Note: the PDK is modified. The flow below ran on IHP SG13G2 with a modified .lib file, in which the cells' delays, pin capacitances and power were randomly rescaled. The results are therefore not those of the original IHP SG13G2. The other PDK files (.lef, .gds, wire RC) are unchanged.

`config.mk`:
```
export PLATFORM = ihp-sg13g2
export DESIGN_NAME = ddr4_cmd_scheduler
export DESIGN_NICKNAME = d
export VERILOG_FILES = /design/src/rtl/ddr4_cmd_scheduler.sv
export SDC_FILE = /design/constraint.sdc
export NUM_CORES = 1
export LEC_CHECK = 0
export ABC_AREA = 1
export BUFFER_PORTS_ARGS = -buffer_cell sg13g2_buf_2
export CORE_MARGIN = 20
export CORE_UTILIZATION = 65
export CTS_CLUSTER_SIZE = 8
export DETAILED_ROUTE_END_ITERATION = 10
export LIB_FILES = /design/modified/sg13g2_stdcell_typ_1p20V_25C.lib
export PLACE_DENSITY = 0.95
export SLEW_MARGIN = 20
export SYNTH_ARGS = -nofsm -noshare
export SYNTH_HDL_FRONTEND = slang
export SYNTH_SLANG_ARGS = --single-unit
```
`constraint.sdc`:
```
create_clock -name clk -period 6.15 [get_ports clk]
set_input_delay 0.615 -clock clk [delete_from_list [all_inputs] [get_ports clk]]
set_output_delay 0.615 -clock clk [all_outputs]
set_load 0.01 [all_outputs]
```
`src/rtl/ddr4_cmd_scheduler.sv`:
```
// Two-port DDR4 command scheduler: open-page bank tracking, tRP/tRCD/tCCD spacing,
// round-robin read/write arbitration and periodic PREA+REF. Optional: AUTO_PRECHARGE_EN.
module ddr4_cmd_scheduler #(
  parameter int unsigned T_RCD  = 4,
  parameter int unsigned T_RP   = 4,
  parameter int unsigned T_CCD  = 2,
  parameter int unsigned T_RFC  = 32,
  parameter int unsigned T_REFI = 1000,
  parameter int unsigned CNT_W  = 10
) (
  input  logic        clk,
  input  logic        rst_n,
  input  logic        rd_valid,
  output logic        rd_ready,
  input  logic [1:0]  rd_bg,
  input  logic [1:0]  rd_ba,
  input  logic [16:0] rd_row,
  input  logic [9:0]  rd_col,
  input  logic        wr_valid,
  output logic        wr_ready,
  input  logic [1:0]  wr_bg,
  input  logic [1:0]  wr_ba,
  input  logic [16:0] wr_row,
  input  logic [9:0]  wr_col,
  output logic        CS_n,
  output logic        ACT_n,
  output logic [16:0] adr,
  output logic [1:0]  ba,
  output logic [1:0]  bg,
  output logic        refresh_pending,
  output logic        busy
);

  typedef enum logic [3:0] {
    StIdle, StPre, StWaitRp, StAct, StWaitRcd, StCas,
    StRefPrea, StRefWaitRp, StRef, StRefWaitRfc
  } state_e;

  // Wait states last (load + 1) cycles before the next command state.
  localparam logic [CNT_W-1:0] LP_RP_LD   = CNT_W'(T_RP - 2);
  localparam logic [CNT_W-1:0] LP_RCD_LD  = CNT_W'(T_RCD - 2);
  localparam logic [CNT_W-1:0] LP_RFC_LD  = CNT_W'(T_RFC - 1);
  localparam logic [CNT_W-1:0] LP_CCD_LD  = CNT_W'(T_CCD - 1);
  localparam logic [CNT_W-1:0] LP_REFI_LD = CNT_W'(T_REFI - 1);
`ifdef AUTO_PRECHARGE_EN
  localparam logic             LP_AP      = 1'b1;
  localparam logic [CNT_W-1:0] LP_AP_LD   = CNT_W'(T_RP - 1);
`else
  localparam logic             LP_AP      = 1'b0;
`endif

  state_e            r_state, w_state_nxt;
  logic [15:0]       r_open;
  logic [16:0]       r_open_row [16];
  logic              r_is_wr;
  logic [1:0]        r_ba, r_bg;
  logic [16:0]       r_req_row;
  logic [9:0]        r_req_col;
  logic [CNT_W-1:0]  r_wait, w_wait_nxt;
  logic [CNT_W-1:0]  r_ccd;
  logic [CNT_W-1:0]  r_refi;
  logic              r_pending;
  logic              r_rr_rd;
`ifdef AUTO_PRECHARGE_EN
  logic [CNT_W-1:0]  r_ap_wait;
`endif

  logic              w_grant, w_grant_wr;
  logic [1:0]        w_sel_ba, w_sel_bg;
  logic [16:0]       w_sel_row;
  logic [3:0]        w_sel_bank, w_bank;
  logic              w_do_act, w_do_pre, w_do_cas, w_clr_all, w_ref_issue;
  logic              w_act_ok, w_any_open;

  assign w_grant_wr = wr_valid & (~rd_valid | ~r_rr_rd);
  assign w_sel_ba   = w_grant_wr ? wr_ba  : rd_ba;
  assign w_sel_bg   = w_grant_wr ? wr_bg  : rd_bg;
  assign w_sel_row  = w_grant_wr ? wr_row : rd_row;
  assign w_sel_bank = {w_sel_ba, w_sel_bg};
  assign w_bank     = {r_ba, r_bg};
  assign w_any_open = |r_open;
  assign busy       = (r_state != StIdle);
  assign refresh_pending = r_pending;

`ifdef AUTO_PRECHARGE_EN
  assign w_act_ok = (r_ap_wait == '0);
`else
  assign w_act_ok = 1'b1;
`endif

  always_comb begin
    w_state_nxt = r_state;
    w_wait_nxt  = (r_wait != '0) ? r_wait - 1'b1 : r_wait;
    CS_n        = 1'b1;
    ACT_n       = 1'b1;
    adr         = 17'h1C000;
    ba          = 2'b00;
    bg          = 2'b00;
    rd_ready    = 1'b0;
    wr_ready    = 1'b0;
    w_grant     = 1'b0;
    w_do_act    = 1'b0;
    w_do_pre    = 1'b0;
    w_do_cas    = 1'b0;
    w_clr_all   = 1'b0;
    w_ref_issue = 1'b0;
    unique case (r_state)
      StIdle: begin
        if (r_pending) begin
          w_state_nxt = w_any_open ? StRefPrea : StRef;
        end else if (rd_valid || wr_valid) begin
          w_grant = 1'b1;
          if (r_open[w_sel_bank] && (r_open_row[w_sel_bank] == w_sel_row)) begin
            w_state_nxt = StCas;
          end else if (r_open[w_sel_bank]) begin
            w_state_nxt = StPre;
          end else begin
            w_state_nxt = StAct;
          end
        end
      end
      StPre: begin
        CS_n        = 1'b0;
        adr         = 17'h08000;
        ba          = r_ba;
        bg          = r_bg;
        w_do_pre    = 1'b1;
        w_wait_nxt  = LP_RP_LD;
        w_state_nxt = StWaitRp;
      end
      StWaitRp: if (r_wait == '0) w_state_nxt = StAct;
      StAct: begin
        if (w_act_ok) begin
          CS_n        = 1'b0;
          ACT_n       = 1'b0;
          adr         = r_req_row;
          ba          = r_ba;
          bg          = r_bg;
          w_do_act    = 1'b1;
          w_wait_nxt  = LP_RCD_LD;
          w_state_nxt = StWaitRcd;
        end
      end
      StWaitRcd: if (r_wait == '0) w_state_nxt = StCas;
      StCas: begin
        if (r_ccd == '0) begin
          CS_n        = 1'b0;
          adr         = {2'b10, ~r_is_wr, 3'b000, LP_AP, r_req_col};
          ba          = r_ba;
          bg          = r_bg;
          rd_ready    = ~r_is_wr;
          wr_ready    = r_is_wr;
          w_do_cas    = 1'b1;
          w_state_nxt = StIdle;
        end
      end
      StRefPrea: begin
        CS_n        = 1'b0;
        adr         = 17'h08400;
        w_clr_all   = 1'b1;
        w_wait_nxt  = LP_RP_LD;
        w_state_nxt = StRefWaitRp;
      end
      StRefWaitRp: if (r_wait == '0) w_state_nxt = StRef;
      StRef: begin
        if (w_act_ok) begin
          CS_n        = 1'b0;
          adr         = 17'h04000;
          w_clr_all   = 1'b1;
          w_ref_issue = 1'b1;
          w_wait_nxt  = LP_RFC_LD;
          w_state_nxt = StRefWaitRfc;
        end
      end
      StRefWaitRfc: if (r_wait == '0) w_state_nxt = StIdle;
      default: w_state_nxt = StIdle;
    endcase
  end

  always_ff @(posedge clk or negedge rst_n) begin
    if (!rst_n) begin
      r_state <= StIdle;
      r_wait  <= '0;
      r_ccd   <= '0;
    end else begin
      r_state <= w_state_nxt;
      r_wait  <= w_wait_nxt;
      if (w_do_cas)          r_ccd <= LP_CCD_LD;
      else if (r_ccd != '0)  r_ccd <= r_ccd - 1'b1;
    end
  end

  always_ff @(posedge clk or negedge rst_n) begin
    if (!rst_n) begin
      r_is_wr   <= 1'b0;
      r_ba      <= 2'b00;
      r_bg      <= 2'b00;
      r_req_row <= '0;
      r_req_col <= '0;
      r_rr_rd   <= 1'b1;
    end else if (w_grant) begin
      r_is_wr   <= w_grant_wr;
      r_ba      <= w_sel_ba;
      r_bg      <= w_sel_bg;
      r_req_row <= w_sel_row;
      r_req_col <= w_grant_wr ? wr_col : rd_col;
      // Whoever just won yields priority to the other port.
      r_rr_rd   <= w_grant_wr;
    end
  end

  always_ff @(posedge clk or negedge rst_n) begin
    if (!rst_n) begin
      r_open <= '0;
      for (int i = 0; i < 16; i++) r_open_row[i] <= '0;
    end else if (w_clr_all) begin
      r_open <= '0;
    end else if (w_do_pre) begin
      r_open[w_bank] <= 1'b0;
    end else if (w_do_act) begin
      r_open[w_bank]     <= 1'b1;
      r_open_row[w_bank] <= r_req_row;
    end else if (w_do_cas && LP_AP) begin
      r_open[w_bank] <= 1'b0;
    end
  end

  // An expiry while a refresh is still owed is deliberately dropped.
  always_ff @(posedge clk or negedge rst_n) begin
    if (!rst_n) begin
      r_refi    <= LP_REFI_LD;
      r_pending <= 1'b0;
    end else begin
      r_refi <= (r_refi == '0) ? LP_REFI_LD : r_refi - 1'b1;
      if (w_ref_issue)        r_pending <= 1'b0;
      else if (r_refi == '0)  r_pending <= 1'b1;
    end
  end

`ifdef AUTO_PRECHARGE_EN
  always_ff @(posedge clk or negedge rst_n) begin
    if (!rst_n) begin
      r_ap_wait <= '0;
    end else if (w_do_cas) begin
      r_ap_wait <= LP_AP_LD;
    end else if (r_ap_wait != '0) begin
      r_ap_wait <= r_ap_wait - 1'b1;
    end
  end
`endif

endmodule

```
`ihp-sg13g2_excerpts/config.mk`:
```
# Excerpt of ihp-sg13g2/config.mk
# A value set with ?= is a default, which the design's own settings replace.
export DONT_USE_CELLS += \
sg13g2_lgcp_1 \
sg13g2_sighold \
sg13g2_slgcp_1 \
sg13g2_dfrbp_2
export MIN_ROUTING_LAYER    ?= Metal2
export MAX_ROUTING_LAYER    ?= Metal5
```
`ihp-sg13g2_excerpts/tech.lef`:
```
# Excerpt of ihp-sg13g2/lef/sg13g2_tech.lef
LAYER Metal2
  TYPE ROUTING ;
  DIRECTION VERTICAL ;
  PITCH 0.48 ;
  WIDTH 0.20 ;
END Metal2
LAYER Metal3
  TYPE ROUTING ;
  DIRECTION HORIZONTAL ;
  PITCH 0.42 ;
  WIDTH 0.20 ;
END Metal3
LAYER Metal4
  TYPE ROUTING ;
  DIRECTION VERTICAL ;
  PITCH 0.48 ;
  WIDTH 0.20 ;
END Metal4
LAYER Metal5
  TYPE ROUTING ;
  DIRECTION HORIZONTAL ;
  PITCH 0.42 ;
  WIDTH 0.20 ;
END Metal5
# Excerpt of ihp-sg13g2/lef/sg13g2_stdcell.lef
SITE CoreSite
  CLASS CORE ;
  SIZE 0.48 BY 3.78 ;
END CoreSite
```
`ihp-sg13g2_excerpts/setRC.tcl`:
```
# Excerpt of ihp-sg13g2/setRC.tcl
# Resistance in kohm and capacitance in pF, per um of wire. Final timing uses extracted values instead.
set_layer_rc -layer Metal2 -resistance 2.53519E-03 -capacitance 1.69121E-04
set_layer_rc -layer Metal3 -resistance 1.54329E-03 -capacitance 1.82832E-04
set_layer_rc -layer Metal4 -resistance 6.31424E-04 -capacitance 1.66454E-04
set_layer_rc -layer Metal5 -resistance 6.84051E-04 -capacitance 8.57431E-05
set_wire_rc -signal -resistance 2.07259E-03 -capacitance 1.73072E-04
set_wire_rc -clock -resistance 2.48603E-03 -capacitance 1.44812E-04
```
`ihp-sg13g2_excerpts/modified/cells.lib`:
```
/* modified .lib (not the original values) */
/* An excerpt, not the whole library; the values are the modified ones that the flow read. Cells:
   for some kinds of gate, the type with the most instances after synthesis of run 1. Some cells of
   the worst setup path after layout of run 1 are included. Some of that path's arcs have their
   delay table, with only the index points near the path's slews and loads. The other tables are
   samples, cut to their first index points. Other cells, attributes and tables are omitted. */
/* /design/modified/sg13g2_stdcell_typ_1p20V_25C.lib (modified) */
library (sg13g2_stdcell_typ_1p20V_25C) {
  delay_model : table_lookup;
  capacitive_load_unit (1,pf);
  leakage_power_unit : "1pW";
  time_unit : "1ns";
  voltage_unit : "1V";
  nom_voltage : 1.2;
  power_lut_template (POWER_7x7ds1) {
    variable_1 : input_transition_time;
    variable_2 : total_output_net_capacitance;
  }
  lu_table_template (TIMING_DELAY_7x7ds1) {
    variable_1 : input_net_transition;
    variable_2 : total_output_net_capacitance;
  }
  power_lut_template (passive_POWER_7x1ds1) {
    variable_1 : input_transition_time;
  }
  cell (sg13g2_a21oi_1) {
    area : 9.072;
    cell_leakage_power : 76.6996;
    pin (Y) {
      direction : "output";
      function : "!((A1*A2)+B1)";
      max_capacitance : 0.3;
    }
    pin (A1) {
      direction : "input";
      capacitance : 0.00271253;
      rise_capacitance : 0.00268733;
      fall_capacitance : 0.00273773;
    }
    pin (A2) {
      direction : "input";
      capacitance : 0.00274454;
      rise_capacitance : 0.00278624;
      fall_capacitance : 0.00270284;
    }
    pin (B1) {
      direction : "input";
      capacitance : 0.00259046;
      rise_capacitance : 0.00265392;
      fall_capacitance : 0.00252701;
    }
  }
  cell (sg13g2_a21oi_2) {
    area : 14.5152;
    pin (Y) {
      direction : "output";
      function : "!((A1*A2)+B1)";
      max_capacitance : 0.6;
      timing () {
        related_pin : "A1";
        timing_sense : negative_unate;
        timing_type : combinational;
        cell_rise (TIMING_DELAY_7x7ds1) {
          index_1 ("0.0186, 0.0966");
          index_2 ("0.001, 0.0468, 0.078");
          values ( \
            "0.0529346, 0.221365, 0.333562", \
            "0.0834494, 0.261507, 0.374275" \
          );
        }
      }
    }
    pin (A1) {
      direction : "input";
      capacitance : 0.00523174;
      rise_capacitance : 0.0051823;
      fall_capacitance : 0.00528116;
    }
    pin (A2) {
      direction : "input";
      capacitance : 0.00547225;
      rise_capacitance : 0.00555422;
      fall_capacitance : 0.00539028;
    }
    pin (B1) {
      direction : "input";
      capacitance : 0.0050761;
      rise_capacitance : 0.00520348;
      fall_capacitance : 0.0049487;
    }
  }
  cell (sg13g2_and2_1) {
    area : 9.072;
    cell_leakage_power : 100.455;
    pin (X) {
      direction : "output";
      function : "(A*B)";
      max_capacitance : 0.3;
      timing () {
        related_pin : "A";
        timing_sense : positive_unate;
        timing_type : combinational;
        cell_rise (TIMING_DELAY_7x7ds1) {
          index_1 ("0.0186, 0.0966, 0.174");
          index_2 ("0.001, 0.0234");
          values ( \
            "0.0735902, 0.149941", \
            "0.109321, 0.186752", \
            "0.132768, 0.211116" \
          );
        }
      }
    }
    pin (A) {
      direction : "input";
      capacitance : 0.00254256;
      rise_capacitance : 0.00254437;
      fall_capacitance : 0.00254074;
    }
    pin (B) {
      direction : "input";
      capacitance : 0.00253612;
      rise_capacitance : 0.0025895;
      fall_capacitance : 0.00248274;
    }
  }
  cell (sg13g2_buf_1) {
    area : 7.2576;
    cell_leakage_power : 123.555;
    pin (X) {
      direction : "output";
      function : "A";
      max_capacitance : 0.3;
    }
    pin (A) {
      direction : "input";
      capacitance : 0.00210495;
      rise_capacitance : 0.00213224;
      fall_capacitance : 0.00207767;
    }
  }
  cell (sg13g2_buf_2) {
    area : 9.072;
    pin (X) {
      direction : "output";
      function : "A";
      max_capacitance : 0.6;
      timing () {
        related_pin : "A";
        timing_sense : positive_unate;
        timing_type : combinational;
        cell_rise (TIMING_DELAY_7x7ds1) {
          index_1 ("0.0186, 0.0966");
          index_2 ("0.001, 0.0468, 0.078");
          values ( \
            "0.056629, 0.127464, 0.171667", \
            "0.0944435, 0.16637, 0.210524" \
          );
        }
      }
    }
    pin (A) {
      direction : "input";
      capacitance : 0.00243591;
      rise_capacitance : 0.00247659;
      fall_capacitance : 0.00239523;
    }
  }
  cell (sg13g2_dfrbpq_1) {
    area : 48.9888;
    cell_leakage_power : 607.514;
    pin (Q) {
      direction : "output";
      function : "IQ";
      max_capacitance : 0.3;
      timing () {
        related_pin : "CLK";
        timing_sense : non_unate;
        timing_type : rising_edge;
        cell_rise (TIMING_DELAY_7x7ds1) {
          index_1 ("0.0186, 0.0966, 0.174");
          index_2 ("0.001, 0.0234");
          values ( \
            "0.200079, 0.283592", \
            "0.24817, 0.332419", \
            "0.281027, 0.36512" \
          );
        }
      }
    }
    pin (CLK) {
      direction : "input";
      capacitance : 0.00335131;
      rise_capacitance : 0.00359291;
      fall_capacitance : 0.00306944;
      internal_power () {
        rise_power (passive_POWER_7x1ds1) {
          index_1 ("0.0186, 0.0966, 0.174");
          values ( \
            "0.0141399, 0.0136454, 0.0136792" \
          );
        }
      }
    }
    pin (D) {
      direction : "input";
      capacitance : 0.00171774;
      rise_capacitance : 0.00170553;
      fall_capacitance : 0.00172996;
    }
    pin (RESET_B) {
      direction : "input";
      capacitance : 0.00615486;
      rise_capacitance : 0.00616687;
      fall_capacitance : 0.00614484;
    }
    ff (IQ,IQN) {
      clear : "RESET_B'";
      clocked_on : "CLK";
      next_state : "D";
    }
  }
  cell (sg13g2_inv_1) {
    area : 5.4432;
    cell_leakage_power : 58.593;
    pin (Y) {
      direction : "output";
      function : "!(A)";
      max_capacitance : 0.3;
      timing () {
        related_pin : "A";
        timing_sense : negative_unate;
        timing_type : combinational;
        cell_rise (TIMING_DELAY_7x7ds1) {
          index_1 ("0.0186, 0.0966");
          index_2 ("0.001, 0.0234");
          values ( \
            "0.0162461, 0.0670686", \
            "0.0314684, 0.100629" \
          );
        }
      }
    }
    pin (A) {
      direction : "input";
      capacitance : 0.00358431;
      rise_capacitance : 0.003649;
      fall_capacitance : 0.00351964;
    }
  }
  cell (sg13g2_mux2_1) {
    area : 18.144;
    cell_leakage_power : 162.584;
    pin (X) {
      direction : "output";
      function : "(!S*A0)+(S*A1)";
      max_capacitance : 0.3;
      timing () {
        related_pin : "A0";
        timing_sense : positive_unate;
        timing_type : combinational;
        cell_rise (TIMING_DELAY_7x7ds1) {
          index_1 ("0.0186, 0.0966, 0.174");
          index_2 ("0.001, 0.0234, 0.039");
          values ( \
            "0.0692086, 0.131073, 0.169959", \
            "0.100319, 0.162475, 0.201445", \
            "0.121489, 0.184428, 0.223523" \
          );
        }
      }
    }
    pin (A0) {
      direction : "input";
      capacitance : 0.00380935;
      rise_capacitance : 0.00386752;
      fall_capacitance : 0.00375117;
    }
    pin (A1) {
      direction : "input";
      capacitance : 0.00395192;
      rise_capacitance : 0.00400985;
      fall_capacitance : 0.00389398;
    }
    pin (S) {
      direction : "input";
      capacitance : 0.00691892;
      rise_capacitance : 0.00698233;
      fall_capacitance : 0.00685552;
    }
  }
  cell (sg13g2_nand2_1) {
    area : 7.2576;
    cell_leakage_power : 57.6844;
    pin (Y) {
      direction : "output";
      function : "!(A*B)";
      max_capacitance : 0.3;
      timing () {
        related_pin : "A";
        timing_sense : negative_unate;
        timing_type : combinational;
        cell_rise (TIMING_DELAY_7x7ds1) {
          index_1 ("0.0186, 0.0966, 0.174");
          index_2 ("0.001, 0.0234");
          values ( \
            "0.0263529, 0.100758", \
            "0.0506985, 0.150235", \
            "0.062848, 0.189437" \
          );
        }
      }
      internal_power () {
        related_pin : "B";
        rise_power (POWER_7x7ds1) {
          index_1 ("0.0186, 0.0966");
          index_2 ("0.001, 0.0234, 0.039");
          values ( \
            "0.00161125, 0.00173311, 0.00171273", \
            "0.00148524, 0.00162067, 0.00162496" \
          );
        }
      }
    }
    pin (A) {
      direction : "input";
      capacitance : 0.00337654;
      rise_capacitance : 0.00342534;
      fall_capacitance : 0.00332774;
    }
    pin (B) {
      direction : "input";
      capacitance : 0.0034844;
      rise_capacitance : 0.00362236;
      fall_capacitance : 0.00334643;
    }
  }
  cell (sg13g2_nor2_1) {
    area : 7.2576;
    cell_leakage_power : 80.4358;
    pin (Y) {
      direction : "output";
      function : "!(A+B)";
      max_capacitance : 0.3;
    }
    pin (A) {
      direction : "input";
      capacitance : 0.00374004;
      rise_capacitance : 0.00370498;
      fall_capacitance : 0.00377509;
    }
    pin (B) {
      direction : "input";
      capacitance : 0.00359044;
      rise_capacitance : 0.00368111;
      fall_capacitance : 0.00349977;
    }
  }
  cell (sg13g2_nor2_2) {
    area : 10.8864;
    pin (Y) {
      direction : "output";
      function : "!(A+B)";
      max_capacitance : 0.3;
      timing () {
        related_pin : "B";
        timing_sense : negative_unate;
        timing_type : combinational;
        cell_rise (TIMING_DELAY_7x7ds1) {
          index_1 ("0.0966, 0.174, 0.3294");
          index_2 ("0.001, 0.0234");
          values ( \
            "0.0608702, 0.157226", \
            "0.0733323, 0.190703", \
            "0.090615, 0.241896" \
          );
        }
      }
    }
    pin (A) {
      direction : "input";
      capacitance : 0.00713808;
      rise_capacitance : 0.00708185;
      fall_capacitance : 0.00719432;
    }
    pin (B) {
      direction : "input";
      capacitance : 0.00689331;
      rise_capacitance : 0.00707388;
      fall_capacitance : 0.00671274;
    }
  }
  cell (sg13g2_o21ai_1) {
    area : 9.072;
    cell_leakage_power : 96.2464;
    pin (Y) {
      direction : "output";
      function : "!((A1+A2)*B1)";
      max_capacitance : 0.3;
      timing () {
        related_pin : "A1";
        timing_sense : negative_unate;
        timing_type : combinational;
        cell_rise (TIMING_DELAY_7x7ds1) {
          index_1 ("0.0186, 0.0966");
          index_2 ("0.001, 0.0234");
          values ( \
            "0.0761993, 0.254935", \
            "0.108697, 0.291876" \
          );
        }
      }
      internal_power () {
        related_pin : "B1";
        rise_power (POWER_7x7ds1) {
          index_1 ("0.0186, 0.0966");
          index_2 ("0.001, 0.0234, 0.039");
          values ( \
            "0.00208863, 0.002722, 0.0027126", \
            "0.00189948, 0.00243091, 0.00247898" \
          );
        }
      }
    }
    pin (A1) {
      direction : "input";
      capacitance : 0.00306811;
      rise_capacitance : 0.0031524;
      fall_capacitance : 0.00298382;
    }
    pin (A2) {
      direction : "input";
      capacitance : 0.00303995;
      rise_capacitance : 0.00321006;
      fall_capacitance : 0.00286983;
    }
    pin (B1) {
      direction : "input";
      capacitance : 0.00292076;
      rise_capacitance : 0.00300265;
      fall_capacitance : 0.00283887;
    }
  }
  cell (sg13g2_xnor2_1) {
    area : 14.5152;
    cell_leakage_power : 142.18;
    pin (Y) {
      direction : "output";
      function : "!(A^B)";
      max_capacitance : 0.3;
      timing () {
        related_pin : "A";
        timing_sense : non_unate;
        timing_type : combinational;
        cell_rise (TIMING_DELAY_7x7ds1) {
          index_1 ("0.0186, 0.0966");
          index_2 ("0.001, 0.0234, 0.039");
          values ( \
            "0.0641874, 0.21997, 0.326089", \
            "0.0966866, 0.257928, 0.364477" \
          );
        }
      }
    }
    pin (A) {
      direction : "input";
      capacitance : 0.00747698;
      rise_capacitance : 0.00752112;
      fall_capacitance : 0.00743284;
    }
    pin (B) {
      direction : "input";
      capacitance : 0.00676745;
      rise_capacitance : 0.00679578;
      fall_capacitance : 0.00673912;
    }
  }
}
```
# results with the modified .lib
# ---- The excerpt's cells in the synthesized netlist of run 1
# lib_cell n total_area_um2
set synth_cell_usage {}
lappend synth_cell_usage {nand2_1 424 3077.2}
lappend synth_cell_usage {o21ai_1 374 3392.9}
lappend synth_cell_usage {dfrbpq_1 356 17440.0}
lappend synth_cell_usage {inv_1 162 881.8}
lappend synth_cell_usage {buf_1 96 696.7}
lappend synth_cell_usage {nor2_1 59 428.2}
lappend synth_cell_usage {a21oi_1 52 471.7}
lappend synth_cell_usage {buf_2 15 136.1}
lappend synth_cell_usage {xnor2_1 9 130.6}
lappend synth_cell_usage {nor2_2 9 98.0}
lappend synth_cell_usage {a21oi_2 6 87.1}
lappend synth_cell_usage {mux2_1 2 36.3}
lappend synth_cell_usage {and2_1 2 18.1}
lappend synth_cell_usage {{types not in the excerpt (21)} 639 6926.9}
lappend synth_cell_usage {{all cells} 2205 33821.8}

# ---- Slew, load and delay along the final worst setup path of run 1
# With extracted wires. A load is pins plus wire; the timer also models wire resistance, so a delay can differ from the table's value at that load.
dict set report layout_path_start {
  path_kind {input to register}
  port_arrival_ns 0.6150
}
# lib_cell arc edge_in_out wire_delay_in_ns in_slew_ns load_cap_pF arc_delay_ns t_out_ns
set layout_arcs {}
lappend layout_arcs {buf_2 {A -> X} {rise -> rise} 0.0000 0.0001 0.0165 0.0714 0.6864}
lappend layout_arcs {nand2_2 {B -> Y} {rise -> fall} 0.0003 0.0435 0.0208 0.0998 0.7865}
lappend layout_arcs {nand2_2 {A -> Y} {fall -> rise} 0.0002 0.0847 0.0110 0.0639 0.8506}
lappend layout_arcs {buf_1 {A -> X} {rise -> rise} 0.0000 0.0500 0.0377 0.1705 1.0212}
lappend layout_arcs {buf_1 {A -> X} {rise -> rise} 0.0002 0.1605 0.0585 0.2656 1.2869}
lappend layout_arcs {nand2_2 {A -> Y} {rise -> fall} 0.0020 0.2451 0.0214 0.1630 1.4519}
lappend layout_arcs {nand2_2 {A -> Y} {fall -> rise} 0.0002 0.1272 0.0509 0.1718 1.6240}
lappend layout_arcs {buf_1 {A -> X} {rise -> rise} 0.0004 0.2031 0.0356 0.2124 1.8368}
lappend layout_arcs {buf_1 {A -> X} {rise -> rise} 0.0006 0.1525 0.0541 0.2521 2.0895}
lappend layout_arcs {buf_1 {A -> X} {rise -> rise} 0.0017 0.2273 0.0410 0.2327 2.3238}
lappend layout_arcs {buf_1 {A -> X} {rise -> rise} 0.0005 0.1742 0.0384 0.2148 2.5391}
lappend layout_arcs {nand2b_1 {B -> Y} {rise -> fall} 0.0003 0.1638 0.0076 0.1264 2.6658}
lappend layout_arcs {nand3_1 {A -> Y} {fall -> rise} 0.0001 0.0816 0.0067 0.0754 2.7413}
lappend layout_arcs {nand3_1 {B -> Y} {rise -> fall} 0.0001 0.0802 0.0062 0.1236 2.8650}
lappend layout_arcs {nand3_1 {A -> Y} {fall -> rise} 0.0000 0.0976 0.0111 0.1010 2.9661}
lappend layout_arcs {nand2_1 {A -> Y} {rise -> fall} 0.0001 0.1017 0.0111 0.1220 3.0882}
lappend layout_arcs {nand2_1 {A -> Y} {fall -> rise} 0.0002 0.0983 0.0064 0.0750 3.1635}
lappend layout_arcs {nand2_1 {A -> Y} {rise -> fall} 0.0001 0.0770 0.0239 0.1819 3.3455}
lappend layout_arcs {nor2_2 {B -> Y} {fall -> rise} 0.0008 0.1690 0.0062 0.0997 3.4459}
lappend layout_arcs {nand2_1 {A -> Y} {rise -> fall} 0.0001 0.0795 0.0090 0.1004 3.5464}
lappend layout_arcs {nor2b_2 {A -> Y} {fall -> rise} 0.0001 0.0810 0.0063 0.0760 3.6225}
lappend layout_arcs {nand3_1 {B -> Y} {rise -> fall} 0.0001 0.0639 0.0130 0.1663 3.7890}
lappend layout_arcs {nand2_1 {A -> Y} {fall -> rise} 0.0003 0.1515 0.0074 0.0933 3.8826}
lappend layout_arcs {nand2_2 {A -> Y} {rise -> fall} 0.0001 0.0722 0.0094 0.0731 3.9558}
lappend layout_arcs {a21oi_2 {A1 -> Y} {fall -> rise} 0.0002 0.0883 0.0026 0.0863 4.0422}
dict set report layout_capture {
  arrival_ns 4.0422
  required_time_ns 6.3141
  slack_ns 2.2718
}

# results with the modified .lib
==> results of run 1 <==
cells in the final DEF, fill, tap and decap left out, types with 48 or more instances in the layout:
cell type    n
a21oi_1     52
buf_16      48
buf_1      274
nand2_1    424
nand3_1    254
nand2b_1   225
inv_1      162
buf_2       92
nor2_1      59
dfrbpq_1   356
o21ai_1    374
power by group:
group	internal, mW	switching (mW)
clock	0.930	0.722
sequential	5.42	0.340
combinational	0.680	1.43
cells in the mapped netlist (all sizes together):
master and instances:
a21o 2, a21oi 58, a221oi 4, a22oi 12
and2 2, buf 176, dfrbpq 356, inv 169
mux2 2, nand2 439, nand2b 234, nand3 254
nand3b 5, nand4 3, nor2 68, nor2b 11
nor3 20, nor4 5, o21ai 374, xnor2 9
xor2 2
worst min-delay path by stage:
stage,end,slack (ps),cells after the start
3_3_place_gp,r_refi[0],330,1
5_1_grt,r_wait[9],380,2
4_1_cts,r_wait[9],360,2
6_report,r_refi[0],360,1
2_1_floorplan,r_refi[0],320,1
3_5_place_dp,r_wait[9],350,2
registers in the layout, summed over array words and instances (netlist names):
name             cells
r_state              4
r_refi              10
r_ccd               10
r_rr_rd              1
r_wait              10
r_open              16
refresh_pending      1
r_req_row           17
r_open_row         272
r_req_col           10
r_ba                 2
r_is_wr              1
r_bg                 2
logic make-up after synthesis:
kind of cell	count (synthesis)	share of synthesized area
buffers and inverters	345	0.0974
DFF	356	0.516
xor gates and xnor gates	11	0.00472
AOI/OAI and AO/OA	450	0.123
muxes	2	0.00107
and+or+nand+nor	1041	0.258
stage by stage:
step | setup WS, ps | instances | instance area (µm²) | hold WS (ps)
floorplan | 3800 | 2205 | 33800 | 321
global placement | 2310 | 2395 | 34300 | 332
detailed placement | 2200 | 2395 | 34300 | 347
CTS | 2430 | 2453 | 36700 | 361
global route | 2100 | 2453 | 36700 | 380
finish | 2270 | 2453 | 36700 | 363
routing by layer:
metal   track usage  routed length, µm  vias up
Metal3        0.214              34300     1574
Metal2        0.352              35500     8245
Metal5     0.000523                483        -
Metal1            -                  -     7952
Metal4       0.0190              10400       68
layout make-up:
cell class | count | area, µm²
Sequential cell | 356 | 17400
Fill cell | 2024 | 14100
Multi-Input combinational cell | 1504 | 13100
Timing Repair Buffer | 366 | 2820
Clock buffer | 57 | 2390
Inverter | 169 | 940
Clock inverter | 1 | 10.9
worst max-delay path, cell delays in order:
cell and delay (ps):
buf_2 70, nand2_2 100, nand2_2 60, buf_1 170, buf_1 270, nand2_2 160, nand2_2 170, buf_1 210
buf_1 250, buf_1 230, buf_1 210, nand2b_1 130, nand3_1 80, nand3_1 120, nand3_1 100, nand2_1 120
nand2_1 80, nand2_1 180, nor2_2 100, nand2_1 100, nor2b_2 80, nand3_1 170, nand2_1 90, nand2_2 70
a21oi_2 90
==> reports/results.ini, run 1 <==
[setup_path]
r2r_start = r_rr_rd
cp-startpoint = rd_valid
cp-endpoint = r_state[2]
worstSetupPathType = input port to register
cp.arrival_ps = 4040
r2r_setup_slack_ps = 2360
r2r_cells = 25
critPathMaxFanout = 8
endpoint_kind = register
timing.rr.end = r_state[2]
cp.required_ps = 6310
start_kind = input port

[synthesis]
syn_area_um2 = 33800
synth.yosys.seq_area_share = 0.516
yosys.area.top_type = dfrbpq_1
ys_ff_latch = 356
syn_nets = 2271
syn_inst = 2205
synthDistinctLibCells = 34
yosys-top-cells-area = dfrbpq_1 (52%), o21ai_1 (10%), nand2_1 (9.1%), nand3_1 (6.8%), nand2b_1 (6.0%)
synth_top_area_share = 0.516
synth_warnings = 1
syn_avg_cell_area_um2 = 15.3

[routing]
first_pass_iters = 5
postRouteAntennaNets = 0
drt-initial-drc-count = 1939
vias = 17800
drc_errors = 0
routed_wl_mm = 80.6
detail_route.wl_per_cell_um = 32.9
via_per_inst = 7.27

[placed_design]
numPortBuffers = 92
dp_hpwl_mm = 57.5
gp_congestion = 0.531

[cells_and_area]
drive_gt1_frac = 0.0819
fin_util = 0.723
area_delta_synth_final_pct = 8.48
antenna_cells = 0
finalNetCount = 2517

[sta]
rsz0062_at_grt = false
timing.final.crit_share = 0.631
tightest_slew_ps = 838
post-route-min-period_ps = 3880
drv_fanout = 0
timing.fmax_mhz = 258
finalClockSkew_ps = 11.4
maxSlewHeadroom = 0.666
setup_violations = 0
finalSetupTns_ps = 0
hold_viol = 0
report.final.slew_viol_count = 0

[floorplan]
dieArea_um2 = 71900
row_count = 59
num_tap_cells = 0
core_um2 = 50700
pin_count = 93
initial_core_util = 0.667
fp.dieW_um = 268
fp.dieH_um = 268

[clocking]
postCtsSetupRepairBufs = 0
clockBufferDepth = 3
cts_resized = 0
cts.clk_slew.worst_paths_ps = 30
tritoncts = built
cts.hold.buffers_added = 0
insertion_delay_ps = 330
ctsHtreeMaxLevel = 3
clock_sinks = 356
numCtsBuffers = 54
clk_root_buffer_cell = buf_8

[grt]
grt_pass1_vias = 16600
antenna_found_initial = 0
grt_overflow = 0
grt_max_degree = 9
track_usage = 0.142
grt_pass1_wl_mm = 122

[hold_path]
hp-start = r_refi[0]
hp-class = register to register

[outcome]
status = finished clean

[pwr]
vdd_ir_drop_max_v = 0.00715
fin_total_pwr_mw = 9.52
p_per_area_nw_per_um2 = 259
p_leak_nw = 986

[flow_run]
cap_violations = 0

(Power assumes the default switching activity.)
==> run 2, diff against run 1 <==
--- a/config.mk
+++ b/config.mk
@@ -8,11 +8,11 @@
 export ABC_AREA = 1
 export BUFFER_PORTS_ARGS = -buffer_cell sg13g2_buf_2
 export CORE_MARGIN = 20
-export CORE_UTILIZATION = 65
+export CORE_UTILIZATION = 61
 export CTS_CLUSTER_SIZE = 8
 export DETAILED_ROUTE_END_ITERATION = 10
 export LIB_FILES = /design/modified/sg13g2_stdcell_typ_1p20V_25C.lib
-export PLACE_DENSITY = 0.95
+export PLACE_DENSITY = 0.91
 export SLEW_MARGIN = 20
 export SYNTH_ARGS = -nofsm -noshare
 export SYNTH_HDL_FRONTEND = slang
==> constraint.sdc (replaced) <==
create_clock -name clk -period 3.75 [get_ports clk]
set_input_delay 0.375 -clock clk [delete_from_list [all_inputs] [get_ports clk]]
set_output_delay 0.375 -clock clk [all_outputs]
set_load 0.01 [all_outputs]
# results with the modified .lib
==> run 2 against run 1 <==
  * Clock power up 64%
  * First-iteration DRC count down 21%
  * Critical path depth down 7
  * Non-clock buffer count up 15
  * Global-route usage down 0.99 points
  * Sequential cell count unchanged
  * Worst setup slack worse by 1600 ps
  * Utilization down 4.4 points
  * Hold slack worse by 120 ps
  * Design area up 0.33%
  * Via count down 1.9%
  * Critical endpoint unchanged
==> reports/results.ini, run 2 (synthesized netlist as in run 1, its figures left out) <==
[outcome]
status = finished clean

[sta]
drv_fanout = 0
finalSetupTns_ps = 0
report.final.slew_viol_count = 0
timing.hold.ws_ps = 241
hold_viol = 0
maxSlewHeadroom = 0.788
timing.final.crit_share = 0.833
timing.fmax_mhz = 320
finalClockSkew_ps = 11.8
post-route-min-period_ps = 3130
setup_violations = 0
rsz0062_at_grt = false
tightest_slew_ps = 533

[clocking]
cts.clk_slew.worst_paths_ps = 30
clockBufferDepth = 3
cts_resized = 0
numCtsBuffers = 54
tritoncts = built
clock_sinks = 356
ctsHtreeMaxLevel = 3
insertion_delay_ps = 330
cts.hold.buffers_added = 0
postCtsSetupRepairBufs = 0
clk_root_buffer_cell = buf_8

[placed_design]
dp_hpwl_mm = 57.7
numPortBuffers = 92
gp_congestion = 0.529

[floorplan]
pin_count = 93
initial_core_util = 0.624
fp.dieW_um = 275
row_count = 61
dieArea_um2 = 75900
fp.dieH_um = 275
num_tap_cells = 0
core_um2 = 54200

[routing]
detail_route.wl_per_cell_um = 31.9
routed_wl_mm = 78.8
wl_metal2_mm = 35.8
wl_metal3_mm = 33.2
drc_errors = 0
vias = 17500
drt-initial-drc-count = 1526
postRouteAntennaNets = 0
first_pass_iters = 5
via_per_inst = 7.09
route.metal4.wl_mm = 9.51

[setup_path]
cp_top_family = simple AND/OR/NAND/NOR gates
critPathMaxFanout = 8
slowest_delay_ps = 330
endpoint_kind = register
cp.arrival_ps = 3290
start_kind = register
cp.required_ps = 3910
path_cells = inv_4 -> nand2_2 -> nand2_2 -> buf_1 -> buf_1 -> o21ai_1 -> buf_1 -> buf_1 -> nand3_1 -> nand2_2 -> nor2_1 -> a21oi_1 -> nand2_1 -> nor2b_2 -> nand3_1 -> nand2_1 -> nand2_2 -> a21oi_2
r2r_setup_slack_ps = 620
worstSetupPathType = register to register
crit_buf_inv = 5
crit_slowest_cell = buf_1

[pwr]
p_leak_nw = 1130
vdd_ir_drop_max_v = 0.00607
p_per_area_nw_per_um2 = 421

[grt]
grt_pass1_wl_mm = 119
grt_overflow = 0
antenna_found_initial = 0
grt_pass1_vias = 16300
grt_max_degree = 9
track_usage = 0.132

[cells_and_area]
largestRegisters = r_open_row: 272 flops, r_req_row: 17 flops, r_open: 16 flops
area_delta_synth_final_pct = 8.84
antenna_cells = 0
finalNetCount = 2532
regMostFlops = r_open_row
largest_reg_flops = 272
final_cell_mix = nand2_1 (424), o21ai_1 (374), dfrbpq_1 (356)
final_common_cell = nand2_1
drive_gt1_frac = 0.0839

[flow_run]
cap_violations = 0

[hold_path]
hp-class = input port to register

## run 2: changes by cell type in the layout (fill, tap and decap cells not counted), sizes merged
cell | previous run | this run
buf | 423 | 438
## run 2: metrics by stage
stage	setup slack [ps]	instances	util	total power, mW	cell area, µm²
global route	467	2468	0.679	16.0	36800
detailed placement	586	2410	0.634	12.6	34400
global placement	672	2410	0.634	12.4	34400
finish	624	2468	0.679	15.5	36800
CTS	687	2468	0.679	15.4	36800
floorplan	1640	2205	-	11.7	33800
## run 2: worst paths after layout
path                       startpoint         endpoint  depth (start not counted)
min in group asynchronous       rst_n   r_open_row[90]                          2
max in group asynchronous       rst_n  r_open_row[215]                          6
min                         rd_col[5]     r_req_col[5]                          3
max reg2reg                   r_rr_rd       r_state[2]                         18
max                           r_rr_rd       r_state[2]                         18
min reg2reg                 r_refi[0]        r_refi[0]                          1
## run 2: layout make-up
cell class	count	area [µm²]
Timing Repair Buffer	381	2940
Sequential cell	356	17400
Inverter	169	940
Clock inverter	1	10.9
Fill cell	2370	17400
Multi-Input combinational cell	1504	13100
Clock buffer	57	2390
## run 2: per-layer routing
layer,vias up,part of all wire,GRT usage
Metal1,8003,-,-
Metal2,8130,0.45,0.330
Metal3,1323,0.42,0.197
Metal4,42,0.12,0.0178
Metal5,-,0.0039,0.000360
## run 2: worst reg2reg max path, delay by kind of cell, from the launching register on
kind,cells,stage delay [ps]
AOI/OAI and AO/OA,3,490
buffers and inverters,5,1040
DFF,1,260
and+or+nand+nor,10,1190
## run 2: power breakdown
part | switching (mW) | internal [mW] | total (mW)
clock | 1.18 | 1.52 | 2.70
sequential | 0.522 | 8.88 | 9.41
combinational | 2.27 | 1.12 | 3.39
total | 3.97 | 11.5 | 15.5
==> run 3, diff against run 2 <==
--- a/config.mk
+++ b/config.mk
@@ -5,7 +5,7 @@
 export SDC_FILE = /design/constraint.sdc
 export NUM_CORES = 1
 export LEC_CHECK = 0
-export ABC_AREA = 1
+export ABC_AREA = 0
 export BUFFER_PORTS_ARGS = -buffer_cell sg13g2_buf_2
 export CORE_MARGIN = 20
 export CORE_UTILIZATION = 61
==> constraint.sdc (replaced) <==
create_clock -name clk -period 3 [get_ports clk]
set_input_delay 0.3 -clock clk [delete_from_list [all_inputs] [get_ports clk]]
set_output_delay 0.3 -clock clk [all_outputs]
set_load 0.01 [all_outputs]
# results with the modified .lib
==> run 3 against run 2 <==
  * Design area decreased by 0.54%
  * Critical path type unchanged
  * Worst setup slack got worse by 410 ps
  * Clock skew increased by 1.3 ps
  * Sequential cell count unchanged
  * Sequential power increased by 30%
  * Sequential share of layout area increased by 0.26 points
  * Combinational power increased by 24%
  * Synthesized cell count decreased by 30%
  * Die area decreased by 1.6%
  * Clock power increased by 25%
  * Register-to-register slack got worse by 410 ps
  * Fmax increased by 12%
  * Highest routed layer unchanged
==> reports/results.ini, run 3 <==
[routing]
route.metal4.wl_mm = 6.43
postRouteAntennaNets = 0
via_per_inst = 7.86
wl_metal3_mm = 30.5
wl_metal2_mm = 35.5
first_pass_iters = 5
vias = 13700
drt-initial-drc-count = 960
top_layer = Metal5
detail_route.wl_per_cell_um = 41.6
routed_wl_mm = 72.5
drc_errors = 0

[cells_and_area]
largest_reg_flops = 272
regMostFlops = r_open_row
finalNetCount = 1808
fin_util = 0.682
antenna_cells = 0
largestRegisters = r_open_row: 272 flops, r_req_row: 17 flops, r_open: 16 flops
drive_gt1_frac = 0.122
final_area_um2 = 36600
area_delta_synth_final_pct = 10.3
final_common_cell = dfrbpq_1
final_cell_mix = dfrbpq_1 (356), mux2_1 (296), buf_1 (195)

[pwr]
p_leak_nw = 1140
fin_total_pwr_mw = 19.8
sw_frac_of_total = 0.248
combPwrFrac = 0.212
power_switching_mw = 4.92
vdd_ir_drop_max_v = 0.0112
p_per_area_nw_per_um2 = 541
seq_power_share = 0.618
p_int_mw = 14.9
p_clk_frac = 0.170

[setup_path]
cp-startpoint = r_rr_rd
cp.arrival_ps = 2930
start_kind = register
worstSetupPathType = register to register
endpoint_kind = register
critPathMaxFanout = 8
r2r_start = r_rr_rd
cp.required_ps = 3140

[clocking]
numCtsBuffers = 54
cts.clk_slew.worst_paths_ps = 30
cts.hold.buffers_added = 0
insertion_delay_ps = 320
clockBufferDepth = 3
clk_root_buffer_cell = buf_8
tritoncts = built
ctsHtreeMaxLevel = 3
cts_resized = 0
postCtsSetupRepairBufs = 0
clock_sinks = 356

[synthesis]
synth_commonest_cells = dfrbpq_1 (356), mux2_1 (296), buf_1 (142), nand2_1 (106), o21ai_1 (84)
yosys-top-cells-area = dfrbpq_1 (53%), mux2_1 (16%), mux4_1 (8.3%), buf_1 (3.1%), nand2_1 (2.3%)
syn_avg_cell_area_um2 = 21.5
syn_nets = 1613
ys_ff_latch = 356
syn_inst = 1547
syn_area_um2 = 33200
synthDistinctLibCells = 42
yosys.area.top_type = dfrbpq_1
ys_dominant_reg_cell = dfrbpq_1
synth.yosys.seq_area_share = 0.525
synth_warnings = 1
synth_top_area_share = 0.525
yosysMostFrequentCell = dfrbpq_1

[placed_design]
numPortBuffers = 92
placed_area_um2 = 34200
dp_hpwl_mm = 53.1
gp_congestion = 0.520

[hold_path]
hp-class = input port to register
hp-start = rd_col[8]

[grt]
track_usage = 0.125
grt_pass1_wl_mm = 107
grt_max_degree = 9
grt_pass1_vias = 13600
grt_overflow = 0
antenna_found_initial = 0

[sta]
post-route-min-period_ps = 2790
timing.fmax_mhz = 358
drv_fanout = 0
report.final.slew_viol_count = 0
timing.final.crit_share = 0.930
finalClockSkew_ps = 13.1
hold_viol = 0
tightest_slew_ps = 979
maxSlewHeadroom = 0.610
rsz0062_at_grt = false
finalSetupTns_ps = 0
setup_violations = 0

[floorplan]
num_tap_cells = 0
dieArea_um2 = 74700
pin_count = 93
fp.dieW_um = 273
fp.dieH_um = 273
core_um2 = 53700
initial_core_util = 0.619
row_count = 61

[flow_run]
cap_violations = 0

[outcome]
status = finished clean

-- run 3: changes by cell type after synthesis, moves of 28 or more --
cell | before | now
nand2b_1 | 225 | 16
nand3_1 | 254 | 21
buf_8 | 40 | 7
inv_1 | 162 | 66
nand2_1 | 424 | 106
mux4_1 | 0 | 72
mux2_1 | 2 | 296
o21ai_1 | 374 | 84
and2_1 | 2 | 30
buf_1 | 96 | 142
-- run 3: power by group through the flow --
| stage | registers [mW] | clock network [mW] | logic [mW] |
|---|---|---|---|
| 6_report | 12.2 | 3.37 | 4.20 |
| 5_1_grt | 12.3 | 3.50 | 4.50 |
| 4_1_cts | 12.2 | 3.35 | 4.11 |
| 3_5_place_dp | 12.2 | 0 | 4.02 |
| 3_3_place_gp | 12.2 | 0 | 3.84 |
| 2_1_floorplan | 11.7 | 0 | 3.24 |
-- run 3: cell families after synthesis --
family                 count (synthesis)  synth area share
AO/OA/AOI/OAI                        206            0.0627
buffers and inverters                258            0.0656
AND/OR/NAND/NOR                      318            0.0836
multiplexers                         371             0.246
XOR/XNOR                              38            0.0166
flip-flops                           356             0.525
-- run 3: per-layer routing --
layer | GRT usage | vias up
Metal1 | - | 6182
Metal2 | 0.312 | 6649
Metal3 | 0.189 | 863
Metal4 | 0.0125 | 16
Metal5 | 0 | -
-- run 3: final timing paths --
kind	to	slack [ps]	cells after the start
setup / recovery	r_state[2]	210	12
hold / removal	r_req_col[8]	230	3
setup reg to reg	r_state[2]	210	12
hold reg to reg	r_refi[0]	370	1
max in group asynchronous	r_wait[3]	1670	5
min in group asynchronous	r_open_row[176]	470	2
-- run 3: final cells by class --
| cell class | count | area [µm²] |
|---|---|---|
| inverters | 67 | 367 |
| repair buffers | 330 | 2800 |
| clock buffers | 57 | 2390 |
| flip-flops and latches | 356 | 17400 |
| clock inverters | 1 | 10.9 |
| multi-input cells | 933 | 13600 |
| fillers | 2129 | 17100 |
-- run 3: critical path: stages, from the launching register on --
cell,delay [ps]
dfrbpq_1,250
nand2b_2,150
nand2_1,140
a22oi_1,300
buf_4,250
buf_2,250
mux4_1,250
nand2_1,70
a21oi_1,140
nor4_1,190
a21oi_1,110
or4_2,370
o21ai_1,130
-- run 3: through the flow --
step / setup WS [ps] / cells / hold WS (ps)
floorplan: 684 / 1547 / 334
global placement: 164 / 1686 / 347
detailed placement: 115 / 1686 / 358
CTS: 188 / 1744 / 209
global route: 4.85 / 1744 / 216
finish: 210 / 1744 / 234
